## config.mk

```make
export PLATFORM = asap7
export DESIGN_NAME = booth_product_divider
export DESIGN_NICKNAME = d
export VERILOG_FILES = /design/src/rtl/booth_product_divider.sv
export SDC_FILE = /design/constraint.sdc
export NUM_CORES = 1
export LEC_CHECK = 0
export ABC_AREA = 0
export BUFFER_PORTS_ARGS = -buffer_cell BUFx3_ASAP7_75t_R
export CELL_PAD_IN_SITES_DETAIL_PLACEMENT = 0
export CELL_PAD_IN_SITES_GLOBAL_PLACEMENT = 2
export CORE_ASPECT_RATIO = 0.8
export CORE_MARGIN = 1.2
export CORE_UTILIZATION = 35
export CORNER = BC
export CTS_CLUSTER_DIAMETER = 10
export DETAILED_ROUTE_END_ITERATION = 7
export PLACE_DENSITY_LB_ADDON = 0.25
export SLEW_MARGIN = 20
export SYNTH_ARGS = -nofsm -noshare
export SYNTH_HDL_FRONTEND = slang
export SYNTH_SLANG_ARGS = --single-unit
```

## constraint.sdc

```tcl
# times in ps, capacitances in fF
create_clock -name clk_i -period 250 [get_ports clk_i]
set_input_delay 37.5 -clock clk_i [delete_from_list [all_inputs] [get_ports clk_i]]
set_output_delay 37.5 -clock clk_i [all_outputs]
set_load 0.5 [all_outputs]
```

## src/rtl/booth_product_divider.sv

```systemverilog
// Restoring signed divider: recovers the Booth array multiplier operand (quotient) and a
// remainder from a 2N-bit array product and the array's fixed multiplicand, one step per clock.
module booth_product_divider #(
    parameter int unsigned  N            = 32,
    parameter logic [N-1:0] MULTIPLICAND = 32'h5555_5555
) (
    input  logic             clk_i,
    input  logic             rst_i,
    input  logic             start_i,
    input  logic [2*N-1:0]   product_i,
    output logic [2*N-1:0]   quotient_o,
    output logic [N-1:0]     remainder_o,
    output logic             busy_o,
    output logic             done_o,
    output logic             div_by_zero_o,
    output logic             overflow_o
);

    typedef enum logic [1:0] {
        IDLE = 2'd0,
        DIV  = 2'd1,
        FIX  = 2'd2,
        DONE = 2'd3
    } state_t;

    localparam int unsigned     CW          = $clog2(2 * N) + 1;
    localparam logic [CW-1:0]   LAST_ITER   = CW'(2 * N - 1);
    localparam logic [CW-1:0]   ONE_CW      = CW'(1);
    localparam logic [N-1:0]    ONE_N       = {{(N-1){1'b0}}, 1'b1};
    localparam logic [2*N-1:0]  ONE_2N      = {{(2*N-1){1'b0}}, 1'b1};
    localparam logic [2*N-1:0]  MIN_2N      = {1'b1, {(2*N-1){1'b0}}};
    // 2^(N-1) maps onto itself, which is the correct unsigned magnitude
    localparam logic [N-1:0]    DIV_MAG     = MULTIPLICAND[N-1] ? (~MULTIPLICAND + ONE_N) : MULTIPLICAND;
    localparam logic            DIV_ZERO    = (MULTIPLICAND == {N{1'b0}});
    localparam logic            DIV_NEG_ONE = (MULTIPLICAND == {N{1'b1}});

    state_t          state_q;
    logic [CW-1:0]   cnt_q;
    logic [2*N-1:0]  acc_q;
    logic [N-1:0]    rem_q;
    logic [2*N-1:0]  prod_q;
    logic            sign_quo_q;
    logic            sign_rem_q;
    logic [2*N-1:0]  quotient_q;
    logic [N-1:0]    remainder_q;
    logic            busy_q;
    logic            done_q;
    logic            div_by_zero_q;
    logic            overflow_q;

    logic [N:0]      trial_s;
    logic            fits_s;
    logic [2*N-1:0]  prod_mag_s;
    logic [2*N-1:0]  acc_d;
    logic [N-1:0]    rem_d;
    logic [2*N-1:0]  quotient_d;
    logic [N-1:0]    remainder_d;
    logic            overflow_d;

    // Datapath: one restoring step, operand magnitude and the final sign/exception fix-up
    always_comb begin
        trial_s     = {rem_q, acc_q[2*N-1]};
        fits_s      = (trial_s >= {1'b0, DIV_MAG});
        acc_d       = {acc_q[2*N-2:0], fits_s};
        rem_d       = trial_s[N-1:0];
        prod_mag_s  = product_i;
        quotient_d  = acc_q;
        remainder_d = rem_q;
        overflow_d  = DIV_NEG_ONE && (prod_q == MIN_2N);

        // T < 2*|D| <= 2^N, so the difference always fits in N bits
        if (fits_s) begin
            rem_d = trial_s[N-1:0] - DIV_MAG;
        end else begin
            rem_d = trial_s[N-1:0];
        end

        if (product_i[2*N-1]) begin
            prod_mag_s = ~product_i + ONE_2N;
        end else begin
            prod_mag_s = product_i;
        end

        if (DIV_ZERO) begin
            quotient_d  = {(2*N){1'b1}};
            remainder_d = prod_q[N-1:0];
        end else if (overflow_d) begin
            quotient_d  = prod_q;
            remainder_d = {N{1'b0}};
        end else begin
            if (sign_quo_q) begin
                quotient_d = ~acc_q + ONE_2N;
            end else begin
                quotient_d = acc_q;
            end
            if (sign_rem_q) begin
                remainder_d = ~rem_q + ONE_N;
            end else begin
                remainder_d = rem_q;
            end
        end
    end

    // Control FSM with registered status and result outputs
    always_ff @(posedge clk_i) begin
        if (rst_i) begin
            state_q       <= IDLE;
            cnt_q         <= {CW{1'b0}};
            acc_q         <= {(2*N){1'b0}};
            rem_q         <= {N{1'b0}};
            prod_q        <= {(2*N){1'b0}};
            sign_quo_q    <= 1'b0;
            sign_rem_q    <= 1'b0;
            quotient_q    <= {(2*N){1'b0}};
            remainder_q   <= {N{1'b0}};
            busy_q        <= 1'b0;
            done_q        <= 1'b0;
            div_by_zero_q <= 1'b0;
            overflow_q    <= 1'b0;
        end else begin
            case (state_q)
                IDLE: begin
                    done_q <= 1'b0;
                    if (start_i) begin
                        prod_q     <= product_i;
                        acc_q      <= prod_mag_s;
                        rem_q      <= {N{1'b0}};
                        cnt_q      <= {CW{1'b0}};
                        sign_quo_q <= product_i[2*N-1] ^ MULTIPLICAND[N-1];
                        sign_rem_q <= product_i[2*N-1];
                        busy_q     <= 1'b1;
                        state_q    <= DIV;
                    end else begin
                        busy_q  <= 1'b0;
                        state_q <= IDLE;
                    end
                end
                DIV: begin
                    acc_q <= acc_d;
                    rem_q <= rem_d;
                    cnt_q <= cnt_q + ONE_CW;
                    if (cnt_q == LAST_ITER) begin
                        state_q <= FIX;
                    end else begin
                        state_q <= DIV;
                    end
                end
                FIX: begin
                    quotient_q    <= quotient_d;
                    remainder_q   <= remainder_d;
                    div_by_zero_q <= DIV_ZERO;
                    overflow_q    <= overflow_d;
                    done_q        <= 1'b1;
                    state_q       <= DONE;
                end
                DONE: begin
                    done_q  <= 1'b0;
                    busy_q  <= 1'b0;
                    state_q <= IDLE;
                end
                default: begin
                    done_q  <= 1'b0;
                    busy_q  <= 1'b0;
                    state_q <= IDLE;
                end
            endcase
        end
    end

    assign quotient_o    = quotient_q;
    assign remainder_o   = remainder_q;
    assign busy_o        = busy_q;
    assign done_o        = done_q;
    assign div_by_zero_o = div_by_zero_q;
    assign overflow_o    = overflow_q;

endmodule
```

Yosys cells after proc, flatten, opt, wreduce, memory -nomap -nowiden --
Index checks and enable logic that the tools add are counted.
Word-level totals: bits in registers 204, latch bits 0, memory bits (writable) 0, ROM bits 0, bits of input ports 67, output and inout port bits 100, memories kept 0
Cells by class: add/sub/neg operators 5, $mul 0, divide/modulo/power cells 0, order comparisons 1, equal/unequal tests 5, shift operators 0, muxes and demuxes 16, bitwise logic cells 3, reductions and logical operators 7
Operator list (count):
- 64-bit 2-to-1 mux | 3
- 64-bit by 1-bit adder with 64-bit output, second input constant | 2
- 64-bit inverter | 2
- 64-bit one-hot mux with 2 select lines | 1
- 32-bit 2-to-1 mux | 3
- 32-bit one-hot mux with 2 select lines | 1
- 33-bit by 31-bit greater-or-equal comparator with 1-bit output, second input constant | 1
- 32-bit by 1-bit adder with 32-bit output, second input constant | 1
- 32-bit inverter | 1
- 32-bit by 31-bit subtractor with 32-bit output, second input constant | 1
- 7-bit one-hot mux with 2 select lines | 1
- 2-bit one-hot mux with 4 select lines | 1
- 7-bit by 1-bit adder with 7-bit output, second input constant | 1
- 7-bit by 6-bit equality test with 1-bit output, second input constant | 1
- 7-bit 2-to-1 mux | 1
- 2-bit nonzero test | 3
- 2-bit equality test, second input constant | 2
- 1-bit one-hot mux with 2 select lines | 2
- 2-bit AND reduction | 2
- 2-bit by 1-bit equality test with 1-bit output, second input constant | 1
- 2-bit logical NOT | 1
- 1-bit 2-to-1 mux | 2
- 2-bit 2-to-1 mux | 1
- 2-bit inequality test, second input constant | 1
- 2-bit OR reduction | 1

Depth between registers and ports, before layout --
Gate-level depths: netlist (run 1).
word-level depth 5, depth in mapped cells 10

Least setup slack after synthesis (run 1) --
OpenSTA, ideal clock, no wires.
kind flip-flop to flip-flop, start point reg rem_q[2], end point reg remainder_q[29] (netlist: remainder_o[29]), setup time 10.1 ps, arrival 257.4 ps, data required time 239.9 ps, setup slack -17.5 ps, cell stages (with the launch flop) 9, cell sequence DFFHQNx1 -> BUFx4f -> AND5x2 -> AND5x2 -> AND5x2 -> AND5x1 -> AO31x2 -> XNOR2x2 -> OA211x2
On the way: longest elaborated chain between the ends 3
RTL lines:
- from (decl) | RTL line 40 | logic [N-1:0] rem_q;
- from (signal assigned) | RTL line 110 | rem_q <= {N{1'b0}};
- from (signal assigned) | RTL line 127 | rem_q <= {N{1'b0}};
- from (signal assigned) | RTL line 140 | rem_q <= rem_d;
- 32-bit inverter | RTL line 97 | remainder_d = ~rem_q + ONE_N;
- 32-bit by 1-bit adder with 32-bit output | RTL line 97
- 32-bit 2-to-1 mux | RTL line 96 | if (sign_rem_q) begin
- to (signal assigned) | RTL line 115 | remainder_q <= {N{1'b0}};
- to (signal assigned) | RTL line 150 | remainder_q <= remainder_d;
- to (decl) | RTL line 45 | logic [N-1:0] remainder_q;
No other way between the ends. A chain may end at the register's enable or synchronous reset.

Worst setup path after layout (run 1) --
start point reg acc_q[4], end point reg quotient_q[57] (netlist: quotient_o[57])
On the way: longest elaborated chain between the ends 3
RTL lines:
- from (decl) | RTL line 39 | logic [2*N-1:0] acc_q;
- from (signal assigned) | RTL line 109 | acc_q <= {(2*N){1'b0}};
- from (signal assigned) | RTL line 126 | acc_q <= prod_mag_s;
- 64-bit inverter | RTL line 92 | quotient_d = ~acc_q + ONE_2N;
- 64-bit by 1-bit adder with 64-bit output | RTL line 92
- 64-bit 2-to-1 mux | RTL line 91 | if (sign_quo_q) begin
- to (signal assigned) | RTL line 114 | quotient_q <= {(2*N){1'b0}};
- to (signal assigned) | RTL line 149 | quotient_q <= quotient_d;
- to (decl) | RTL line 44 | logic [2*N-1:0] quotient_q;
No other way between the ends.

==> impl_results.md, run 1 <==
- Sw Share: slightly below 30%
- FILL cells: 2,965
- GR peak layer: M2
- Detail Route Antenna Nets: 0
- Non-Filler Cell Area, Final: around 240 um^2
- Max-cap check violation count: 0
- Initial drt markers: 389
- Worst-Skew Late Latency: approximately 64 ps
- CTS clk-pin slew, worst paths: roughly 14 ps
- Port-buffer cells: 164
- Slew HR: 59.29%
- GPL Wtd Cong: roughly 0.58
- Logic pwr share: a little over a quarter
- CTS root buffer: BUFx8
- Post-synth top flop: DFFHQNx1
- Endpoint type of the worst setup path: register
- Measured slew at the worst slew-check pin: approximately 130 ps
- Clk network pwr share: approximately a third
- Critical path type: reg -> reg
- Htree depth: 1
- P_int: approximately 2400 uW
- Crit path DAT: 302 ps
- #FFs+latches synth: 204
- Grt M4 use: 2.318%
- Final Cycle Share: slightly below 100%
- Post-DP Area: between 200 and 250 um^2
- DIE WIDTH: around 29 um
- # diodes: 0
- Synth Cell Area: ~200 um^2
- Total gr overflow: 0
- WL/cell: 2.808 um
- Hold crit path type: in -> reg
- Pin count of the biggest net entering global routing: 86
- Pleak: approximately 0.18 uW
- CTS Buf Count: 15
- Vias in the first global route: ~15,000
- Die H: 23.99 um
- M3 usage in global routing: 17.08%
- Post-DP HPWL: 4434 um
- Asr flop ratio synth: 0%
- CP max FO: 6
- Drt via density: about 8.0
- Initial Util: between 30% and 40%
- Drt first pass iters: 4
- Num rows: between 70 and 80
- Clock tree from TritonCTS: done
- Final setup vio count: 0
- Grt M2 use: 26.11%
- Synth warn: 1
- Drt drc: 0
- Status: complete, no violations
- Multi-input logic area: ~130 um^2
- Syn Area/Cell: roughly 0.13 um^2
- Storage cell area: roughly 60 um^2
- Most common cell after layout, fill and taps aside: BUFx3
- Nets: 1,953
- Area growth, synth to finish: 18.80%
- Seq/Total Area, Yosys: between 20% and 30%
- Final core utilization: between 40 and 50%
- Share of cells above drive strength 1: between 40% and 50%
- Pwr Density: around 14,000 mW/mm^2
- Via count: 16,830
- Reg power frac: 39.1%
- Slew Viols, Final: 0
- Required time of the critical path: ~300 ps
- Highest clock rate: 4037 MHz
- Clk_skew: between 5 and 6 ps
- Startpoint types: register
- Synth unique cells: 44
- GRT Total Usage: 9.586%
- Commonest cells after routing, fill and taps aside: BUFx3 (354), DFFHQNx1 (202), AO21x1 (180)
- Boundary Pins: between 150 and 200
- RSZ-0062 raised after global routing: false
- CTS sink cnt: 204
- Final WL: slightly below 6000 um
- Final hold violations: 0
- Die area: around 710 um^2
- Post-Synthesis Cells: 1,625
- Period minus WS final: about 250 ps
- First-pass GRT wire length: a little under 9000 um
- Max rail drop VDD: ~0.007 V
- Net switching power: 968.2 uW
- Max clock buf depth: 3
- Core area: approximately 570 um^2
path summary, 6_finish.rpt:
check / start / endpoint / slack [ps] / cells past startpoint
worst max register to register: acc_q[4] / quotient_o[57] / 2 / 7
worst max-delay path: acc_q[4] / quotient_o[57] / 2 / 7
worst min register to register: quotient_o[50] / quotient_o[50] / 46 / 2
worst min-delay path: product_i[45] / acc_q[45] / 5 / 3
metal layers:
metal  share of wire [%]  wire length [um]
M4                   8.1               477
M2                    47              2738
M3                    43              2532
M5                   2.1               126
M7                     0                 0
M6                     0                 0
critical path, cell delays in order, from the launching register on:
cell,delay [ps]
DFFHQNx1,42
AND5x2,37
AND4x2,37
AO31x2,23
AND3x2,26
AND4x1,25
XOR2x2,26
OA211x2,18
state kept, by name, indices dropped and copies added (netlist names):
signal and count:
acc_q 64, rem_q 32, sign_rem_q 1, quotient_o 64
state_q 2, cnt_q 7, done_o 1, busy_o 1
remainder_o 32
synthesized netlist by cell type, types with 6 or more instances:
library cell | n | area, um^2
AND2x2 | 70 | 6.124
AND3x1 | 63 | 5.511
AND4x1 | 42 | 4.287
AND5x1 | 13 | 1.516
AO21x1 | 180 | 15.75
AO22x1 | 29 | 3.805
AO31x2 | 7 | 1.633
AO32x1 | 33 | 3.849
AOI21x1 | 37 | 4.316
BUFx2 | 139 | 10.13
BUFx3 | 6 | 0.5249
DFFHQNx1 | 204 | 59.49
INVx1 | 151 | 6.605
NAND2x1 | 19 | 1.662
NOR2x1 | 58 | 5.074
OA211x2 | 62 | 7.232
OA21x2 | 59 | 6.022
OA222x2 | 31 | 5.424
OA31x2 | 7 | 1.531
OAI21x1 | 45 | 5.249
OAI22x1 | 33 | 4.811
OR2x2 | 31 | 2.712
OR3x1 | 66 | 5.774
OR4x1 | 55 | 5.613
OR5x1 | 11 | 1.283
XNOR2x2 | 82 | 13.15
XOR2x2 | 59 | 9.462
power by group through the flow:
stage / clock (uW) / combinational (uW) / sequential [uW]
2_1_floorplan: 0 / 668 / 1360
3_3_place_gp: 0 / 875 / 1350
3_5_place_dp: 0 / 874 / 1350
4_1_cts: 1170 / 879 / 1310
5_1_grt: 1210 / 915 / 1310
6_report: 1160 / 884 / 1310
metrics by stage:
step / std cells / setup slack [ps] / TNS [ps] / hold slack, ps / total power (uW)
6_report: 2092 / 2.298 / 0 / 4.846 / 3354
3_3_place_gp: 2058 / -28.43 / -594.6 / 45.11 / 2228
2_1_floorplan: 1626 / -2.584 / -13.20 / 43.94 / 2025
4_1_cts: 2088 / 0.4863 / 0 / 0.1070 / 3365
3_5_place_dp: 2058 / -28.30 / -601.6 / 45.44 / 2227
5_1_grt: 2092 / 0.2599 / 0 / 0.1054 / 3438
area by class of cell:
cell class | count | area share [%]
multi-input cells | 1121 | 52.61
clock buffers | 19 | 2.244
inverters | 151 | 2.731
clock inverters | 6 | 0.6136
well taps | 198 | 2.382
tie cells | 2 | 0.03610
flip-flops and latches | 204 | 24.56
repair buffers | 391 | 14.82
timing repair:
action / in CTS / in global routing
hold buffers: 5 / 1
endpoints found under the hold margin: 5 / 1
endpoints found under the setup margin: 0 / 16
gates resized for setup: 0 / 2
setup buffers: 0 / 3
kinds of logic after synthesis:
logic type | Yosys count | share of synthesized area [%]
compound gates | 536 | 30.22
simple gates | 443 | 20.76
buf+inv | 299 | 8.662
flops | 204 | 29.16
xor+xnor | 142 | 11.17
other cells | 1 | 0.02144
No activity file was read; power rests on OpenSTA's default activity.
==> run 2: changes to the inputs <==
- CORE_ASPECT_RATIO: 0.8 -> not set
==> run 2 against run 1 <==
Effect of this change: wire length down 2.2%; clock power up 11%; combinational power down 0.8%; critical path depth up 1; hold slack got worse by 1.1 ps; utilization is 0.41 points higher; critical endpoint is now quotient_o[49]; largest power group unchanged.
==> impl_results.md, run 2 (same netlist as run 1, synthesis figures left out) <==
- Status: complete, no violations (unchanged)
- WP depth: 8 (was 7)
- Num rows: 88 (was 79)
- Final Cycle Share: 97.85% (was 99.08%)
- R2r startpoint: acc_q[3] (was acc_q[4])
- Worst hold stages: 3 (unchanged)
- Die H: 26.54 um (was 23.99 um)
- Boundary Pins: 167 (unchanged)
- Pleak: 0.1840 uW (was 0.1819 uW)
- Initial Util: 35.65% (was 35.49%)
- Slew HR: 57.20% (was 59.29%)
- Pwr Density: 14,280 mW/mm^2 (was 13,840 mW/mm^2)
- Net switching power: 1033 uW (was 968.2 uW)
- Initial drt markers: 338 (was 389)
- GPL Wtd Cong: 0.5682 (was 0.5814)
- Grt M4 use: 2.035% (was 2.318%)
- Port-buffer cells: 164 (unchanged)
- Crit path DAT: 299 ps (was 302 ps)
- Commonest cells after routing, fill and taps aside: BUFx3 (366), DFFHQNx1 (201), AO21x1 (180) (was BUFx3 (354), DFFHQNx1 (202), AO21x1 (180))
- Final hold violations: 0 (unchanged)
- CTS root buffer: BUFx8 (unchanged)
- Worst r2r path cells: 8 (was 7)
- Non-Filler Cell Area, Final: 243.6 um^2 (was 242.3 um^2)
- # diodes: 0 (unchanged)
- Drt first pass iters: 4 (unchanged)
- Clk network pwr share: 37.0% (was 34.5%)
- WL/cell: 2.754 um (was 2.808 um)
- Worst Setup SP: acc_q[3] (was acc_q[4])
- Grt M2 use: 24.07% (was 26.11%)
- Post-Layout Cell Count: 2,085 (was 2,092)
- CTS sink cnt: 204 (unchanged)
- Top delay family on crit path: simple AND/OR/NAND/NOR gates (unchanged)
- Drt via density: 7.934 (was 8.046)
- GR peak layer: M2 (unchanged)
- Max clock buf depth: 3 (unchanged)
- DIE WIDTH: 26.54 um (was 29.39 um)
- Clock tree from TritonCTS: done (unchanged)
- Slowest stage cell, crit path: DFFHQNx1 (unchanged)
- Area growth, synth to finish: 19.43% (was 18.80%)
- Pwr Total: 3480 uW (was 3354 uW)
- CP max FO: 5 (was 6)
- Endpoint type of the worst setup path: register (unchanged)
- Detail Route Antenna Nets: 0 (unchanged)
- Die area: 704.5 um^2 (was 705.2 um^2)
- Htree depth: 1 (unchanged)
- Highest clock rate: 4088 MHz (was 4037 MHz)
- CTS clk-pin slew, worst paths: 14 ps (about the same)
- Pin count of the biggest net entering global routing: 106 (was 86)
- Clk_skew: 6.921 ps (was 5.413 ps)
- Pre-CTS worst setup slack: -22.87 ps (was -28.30 ps)
- Max rail drop VDD: 0.005213 V (was 0.007106 V)
- Drt drc: 0 (unchanged)
- Post-DP HPWL: 4329 um (was 4434 um)
- CTS Buf Count: 17 (was 15)
- Worst Slack Setup Final: 5.386 ps (was 2.298 ps)
- Measured slew at the worst slew-check pin: 137.0 ps (was 130.3 ps)
- Required time of the critical path: 304 ps (about the same)
- HP Start: product_i[56] (was product_i[45])
- Startpoint types: register (unchanged)
- Post-DP Area: 234.2 um^2 (was 234.7 um^2)
- Sw Share: 29.67% (was 28.86%)
- Reg power frac: 37.8% (was 39.1%)
- Period minus WS final: 244.6 ps (was 247.7 ps)
- Vias in the first global route: 15,050 (was 14,720)
- RSZ-0062 raised after global routing: false (unchanged)
- Nets: 1,966 (was 1,953)
- M3 usage in global routing: 18.85% (was 17.08%)
- Total gr overflow: 0 (unchanged)
- CP bufs+invs: 1 (was 0)
- WL M4: 430 um (was 477 um)
- Critical path type: reg -> reg (unchanged)
- P_int: 2447 uW (was 2386 uW)
- Critical path, cell by cell: AND5x2 -> AND4x2 -> AO31x2 -> AND3x2 -> BUFx3 -> AND3x1 -> XNOR2x2 -> AOI21x1 (was AND5x2 -> AND4x2 -> AO31x2 -> AND3x2 -> AND4x1 -> XOR2x2 -> OA211x2)
- Most common cell after layout, fill and taps aside: BUFx3 (unchanged)
- FILL cells: 2,890 (was 2,965)
- Hold crit path type: in -> reg (unchanged)
- Final setup vio count: 0 (unchanged)
- Via count: 16,540 (was 16,830)
- Max-cap check violation count: 0 (unchanged)
- Share of cells above drive strength 1: 45.63% (was 45.09%)
- Worst-Skew Late Latency: 67 ps (was 64 ps)
- M3 WL: 2695 um (was 2532 um)
- Cell count after placement: 2,042 (was 2,058)
- Logic pwr share: 25.2% (was 26.4%)
- M2 WL: 2510 um (was 2738 um)
- GRT Total Usage: 9.524% (was 9.586%)
- Final WL: 5742 um (was 5874 um)
- First-pass GRT wire length: 8611 um (was 8693 um)
- Core area: 572.2 um^2 (was 574.8 um^2)
- Max incr delay on CP: 41 ps (was 42 ps)
- Slew Viols, Final: 0 (unchanged)
run 2: cell count changes in the layout (fill, tap and decap cells not counted), sizes merged:
cell / change
INV: +2
CKINVDC: +1
BUF: +12
run 2: final timing paths:
path	slack (ps)	to
setup / recovery	5	quotient_o[49]
setup reg to reg	5	quotient_o[49]
hold / removal	4	acc_q[56]
hold reg to reg	45	quotient_o[39]
run 2: metrics by stage:
| stage | setup TNS (ps) | hold WS, ps | utilization [%] |
|---|---|---|---|
| floorplan | -13.20 | 43.94 | - |
| CTS | 0 | 0.1861 | 42.47 |
| global placement | -419.8 | 45.20 | 40.93 |
| detailed placement | -443.8 | 44.88 | 40.93 |
| finish | 0 | 3.751 | 42.58 |
| global route | 0 | 0.3907 | 42.58 |
run 2: area by class of cell:
class | count | area [um^2] | share of cell area [%]
Multi-Input combinational cell | 1121 | 127.7 | 52.41
Sequential cell | 204 | 59.53 | 24.43
Timing Repair Buffer | 402 | 36.51 | 14.99
Inverter | 151 | 6.619 | 2.717
Clock buffer | 20 | 5.803 | 2.382
Tap cell | 176 | 5.132 | 2.107
Clock inverter | 9 | 2.274 | 0.9336
Tie cell | 2 | 0.08748 | 0.03591
run 2: worst reg2reg max path, stage by stage (launching register included):
cell and delay (ps):
DFFHQNx1 41, AND5x2 35, AND4x2 35, AO31x2 25
AND3x2 26, BUFx3 16, AND3x1 21, XNOR2x2 27
AOI21x1 8
run 2: repair_timing:
action	in CTS	in global routing
hold buffers	10	0
endpoints found under the setup margin	0	10
endpoints found under the hold margin	11	0
gates resized for setup	0	5
setup buffers	0	4
run 2: layer usage:
metal | part of all wire, % | up-vias
M7 | 0 | -
M6 | 0 | 0
M5 | 1.8 | 0
M4 | 7.5 | 106
M3 | 47 | 796
M2 | 44 | 9241
M1 | - | 6399
run 2: power by group through the flow:
stage | Clock (uW) | Combinational, uW | Sequential, uW
finish | 1290 | 877 | 1320
global route | 1340 | 909 | 1320
CTS | 1300 | 878 | 1320
detailed placement | 0 | 872 | 1360
global placement | 0 | 871 | 1360
floorplan | 0 | 668 | 1360
==> run 3: changes to the inputs <==
--- a/config.mk
+++ b/config.mk
@@ -8,4 +8,5 @@
 export ABC_AREA = 0
 export BUFFER_PORTS_ARGS = -buffer_cell BUFx3_ASAP7_75t_R
+export CAP_MARGIN = 25
 export CELL_PAD_IN_SITES_DETAIL_PLACEMENT = 0
 export CELL_PAD_IN_SITES_GLOBAL_PLACEMENT = 2
==> constraint.sdc (replaced) <==
# times in ps, capacitances in fF
create_clock -name clk_i -period 250 [get_ports clk_i]
set_input_delay 50 -clock clk_i [delete_from_list [all_inputs] [get_ports clk_i]]
set_output_delay 50 -clock clk_i [all_outputs]
set_load 0.5 [all_outputs]
==> run 3 against run 2 <==
Effect of this change: global-route usage about the same; non-clock buffer count is 18 higher; wire length up 0.71%; cell count rose by 0.91%; hold slack better by 2.3 ps; largest cell class unchanged.
==> impl_results.md, run 3 (same netlist as run 1, synthesis figures left out) <==
- M3 WL: 2652 um (was 2695 um)
- Max-cap check violation count: 0 (unchanged)
- Highest clock rate: 4063 MHz (was 4088 MHz)
- Pleak: 0.1853 uW (was 0.1840 uW)
- Vias in the first global route: 15,100 (was 15,050)
- Max rail drop VDD: 0.006303 V (was 0.005213 V)
- Num rows: 88 (unchanged)
- Postcts setup bufs: 0 (unchanged)
- Non-Filler Cell Area, Final: 245.0 um^2 (was 243.6 um^2)
- CTS clk-pin slew, worst paths: 12 ps (was 14 ps)
- Slowest stage cell, crit path: DFFHQNx1 (unchanged)
- CP max FO: 6 (was 5)
- Crit path DAT: 307 ps (was 299 ps)
- DIE WIDTH: 26.54 um (unchanged)
- Endpoint type of the worst setup path: register (unchanged)
- HP Start: product_i[59] (was product_i[56])
- Area growth, synth to finish: 20.10% (was 19.43%)
- Max clock buf depth: 3 (unchanged)
- Hold Slack: 6.042 ps (was 3.751 ps)
- # diodes: 0 (unchanged)
- CTS Buf Count: 17 (unchanged)
- Clk_skew: 6.723 ps (was 6.921 ps)
- Commonest cells after routing, fill and taps aside: BUFx3 (397), DFFHQNx1 (200), AO21x1 (179) (was BUFx3 (366), DFFHQNx1 (201), AO21x1 (180))
- FILL cells: 2,954 (was 2,890)
- Final setup vio count: 0 (unchanged)
- Status: complete, no violations (unchanged)
- Core area: 572.2 um^2 (unchanged)
- Post-DP HPWL: 4414 um (was 4329 um)
- Startpoint types: register (unchanged)
- Slew HR: 56.42% (was 57.20%)
- RSZ-0062 raised after global routing: true (was false)
- Worst-Skew Late Latency: 67 ps (about the same)
- Critical path type: reg -> reg (unchanged)
- Die H: 26.54 um (unchanged)
- Clock tree from TritonCTS: done (unchanged)
- Via count: 16,730 (was 16,540)
- Boundary Pins: 167 (unchanged)
- M2 WL: 2590 um (was 2510 um)
- Critical path, cell by cell: BUFx3 -> AO21x1 -> AO221x2 -> OA211x2 -> OA31x2 -> OA211x2 -> OR3x1 -> AO32x1 (was AND5x2 -> AND4x2 -> AO31x2 -> AND3x2 -> BUFx3 -> AND3x1 -> XNOR2x2 -> AOI21x1)
- Most common cell after layout, fill and taps aside: BUFx3 (unchanged)
- GRT Total Usage: 9.565% (was 9.524%)
- Slew Viols, Final: 0 (unchanged)
- Required time of the critical path: 311 ps (was 304 ps)
- R2r startpoint: rem_q[1] (was acc_q[3])
- Final WL: 5783 um (was 5742 um)
- Measured slew at the worst slew-check pin: 139.4 ps (was 137.0 ps)
- Most frequent CP cell: OA211x2
- Period minus WS final: 246.1 ps (was 244.6 ps)
- First-pass GRT wire length: 8646 um (was 8611 um)
- Max incr delay on CP: 43 ps (was 41 ps)
- Final hold violations: 0 (unchanged)
- Final Cycle Share: 98.45% (was 97.85%)
- Total gr overflow: 0 (unchanged)
- Nets: 1,984 (was 1,966)
- Pin count of the biggest net entering global routing: 74 (was 106)
- Pwr Density: 14,190 mW/mm^2 (was 14,280 mW/mm^2)
- Initial drt markers: 366 (was 338)
- Hold crit path type: in -> reg (unchanged)
- Die area: 704.5 um^2 (unchanged)
- Post-CTS Resized: 0 (unchanged)
- WL M4: 428 um (was 430 um)
- Worst Setup SP: rem_q[1] (was acc_q[3])
- Cell count after placement: 2,074 (was 2,042)
- Share of cells above drive strength 1: 46.32% (was 45.63%)
- # hold bufs at CTS: 0 (was 10)
- Drt first pass iters: 4 (unchanged)
- Post-DP Area: 237.2 um^2 (was 234.2 um^2)
- Post-Layout Cell Count: 2,104 (was 2,085)
- Initial Util: 35.65% (unchanged)
- Port-buffer cells: 164 (unchanged)
- Detail Route Antenna Nets: 0 (unchanged)
- Drt via density: 7.953 (was 7.934)
- Drt drc: 0 (unchanged)
- CTS root buffer: BUFx8 (unchanged)
- GPL Wtd Cong: 0.5694 (was 0.5682)
- Htree depth: 1 (unchanged)
- CTS sink cnt: 204 (unchanged)
- WL/cell: 2.749 um (was 2.754 um)
## run 3: cell count changes in the layout (fill, tap and decap cells not counted), moves of 2 or more
cell,change
INVx5,+2
BUFx2,-9
BUFx3,+31
BUFx6f,-3
## run 3: metal layers
| metal | part of all wire (%) | vias to the layer above | GRT usage [%] |
|---|---|---|---|
| M4 | 7.4 | 107 | 2.248 |
| M7 | 0 | - | 0 |
| M2 | 45 | 9404 | 24.63 |
| M3 | 46 | 786 | 18.29 |
| M6 | 0 | 0 | 0 |
| M5 | 1.9 | 0 | 1.329 |
| M1 | - | 6436 | - |
## run 3: area by class of cell
cell class,count,area (um^2),area share [%]
Multi-Input combinational cell,1121,127.7,52.12
Sequential cell,204,59.54,24.30
Timing Repair Buffer,420,38.37,15.66
Inverter,151,6.634,2.708
Clock buffer,22,5.992,2.446
Tap cell,176,5.132,2.095
Clock inverter,8,1.545,0.6308
Tie cell,2,0.08748,0.03571
## run 3: final timing paths
check / to / slack (ps) / cells past startpoint
setup / recovery: rem_q[26] / 4 / 8
hold / removal: acc_q[59] / 6 / 3
setup reg to reg: rem_q[26] / 4 / 8
hold reg to reg: quotient_o[45] / 46 / 2
## run 3: worst max-delay path: cells and delay by family (launching register included)
kind | cells | cell delay (ps)
compound gates | 6 | 154
buf+inv | 1 | 19
flops | 1 | 43
simple gates | 1 | 20
## run 3: per-stage QoR
stage                     total power [uW]  setup TNS, ps  worst slack (ps)  util, %
after floorplan                       2025         -118.5            -15.06        -
after global placement                2251         -801.2            -33.18    41.45
after detailed placement              2252         -840.6            -34.95    41.45
after CTS                             3490              0             2.111    42.77
after global routing                  3559         -1.889            -1.889    42.81
final                                 3475              0             3.863    42.81
## run 3: report_power, final
part | internal, uW | switching [uW]
logic | 488 | 411
clock network | 700 | 561
registers | 1280 | 34.2
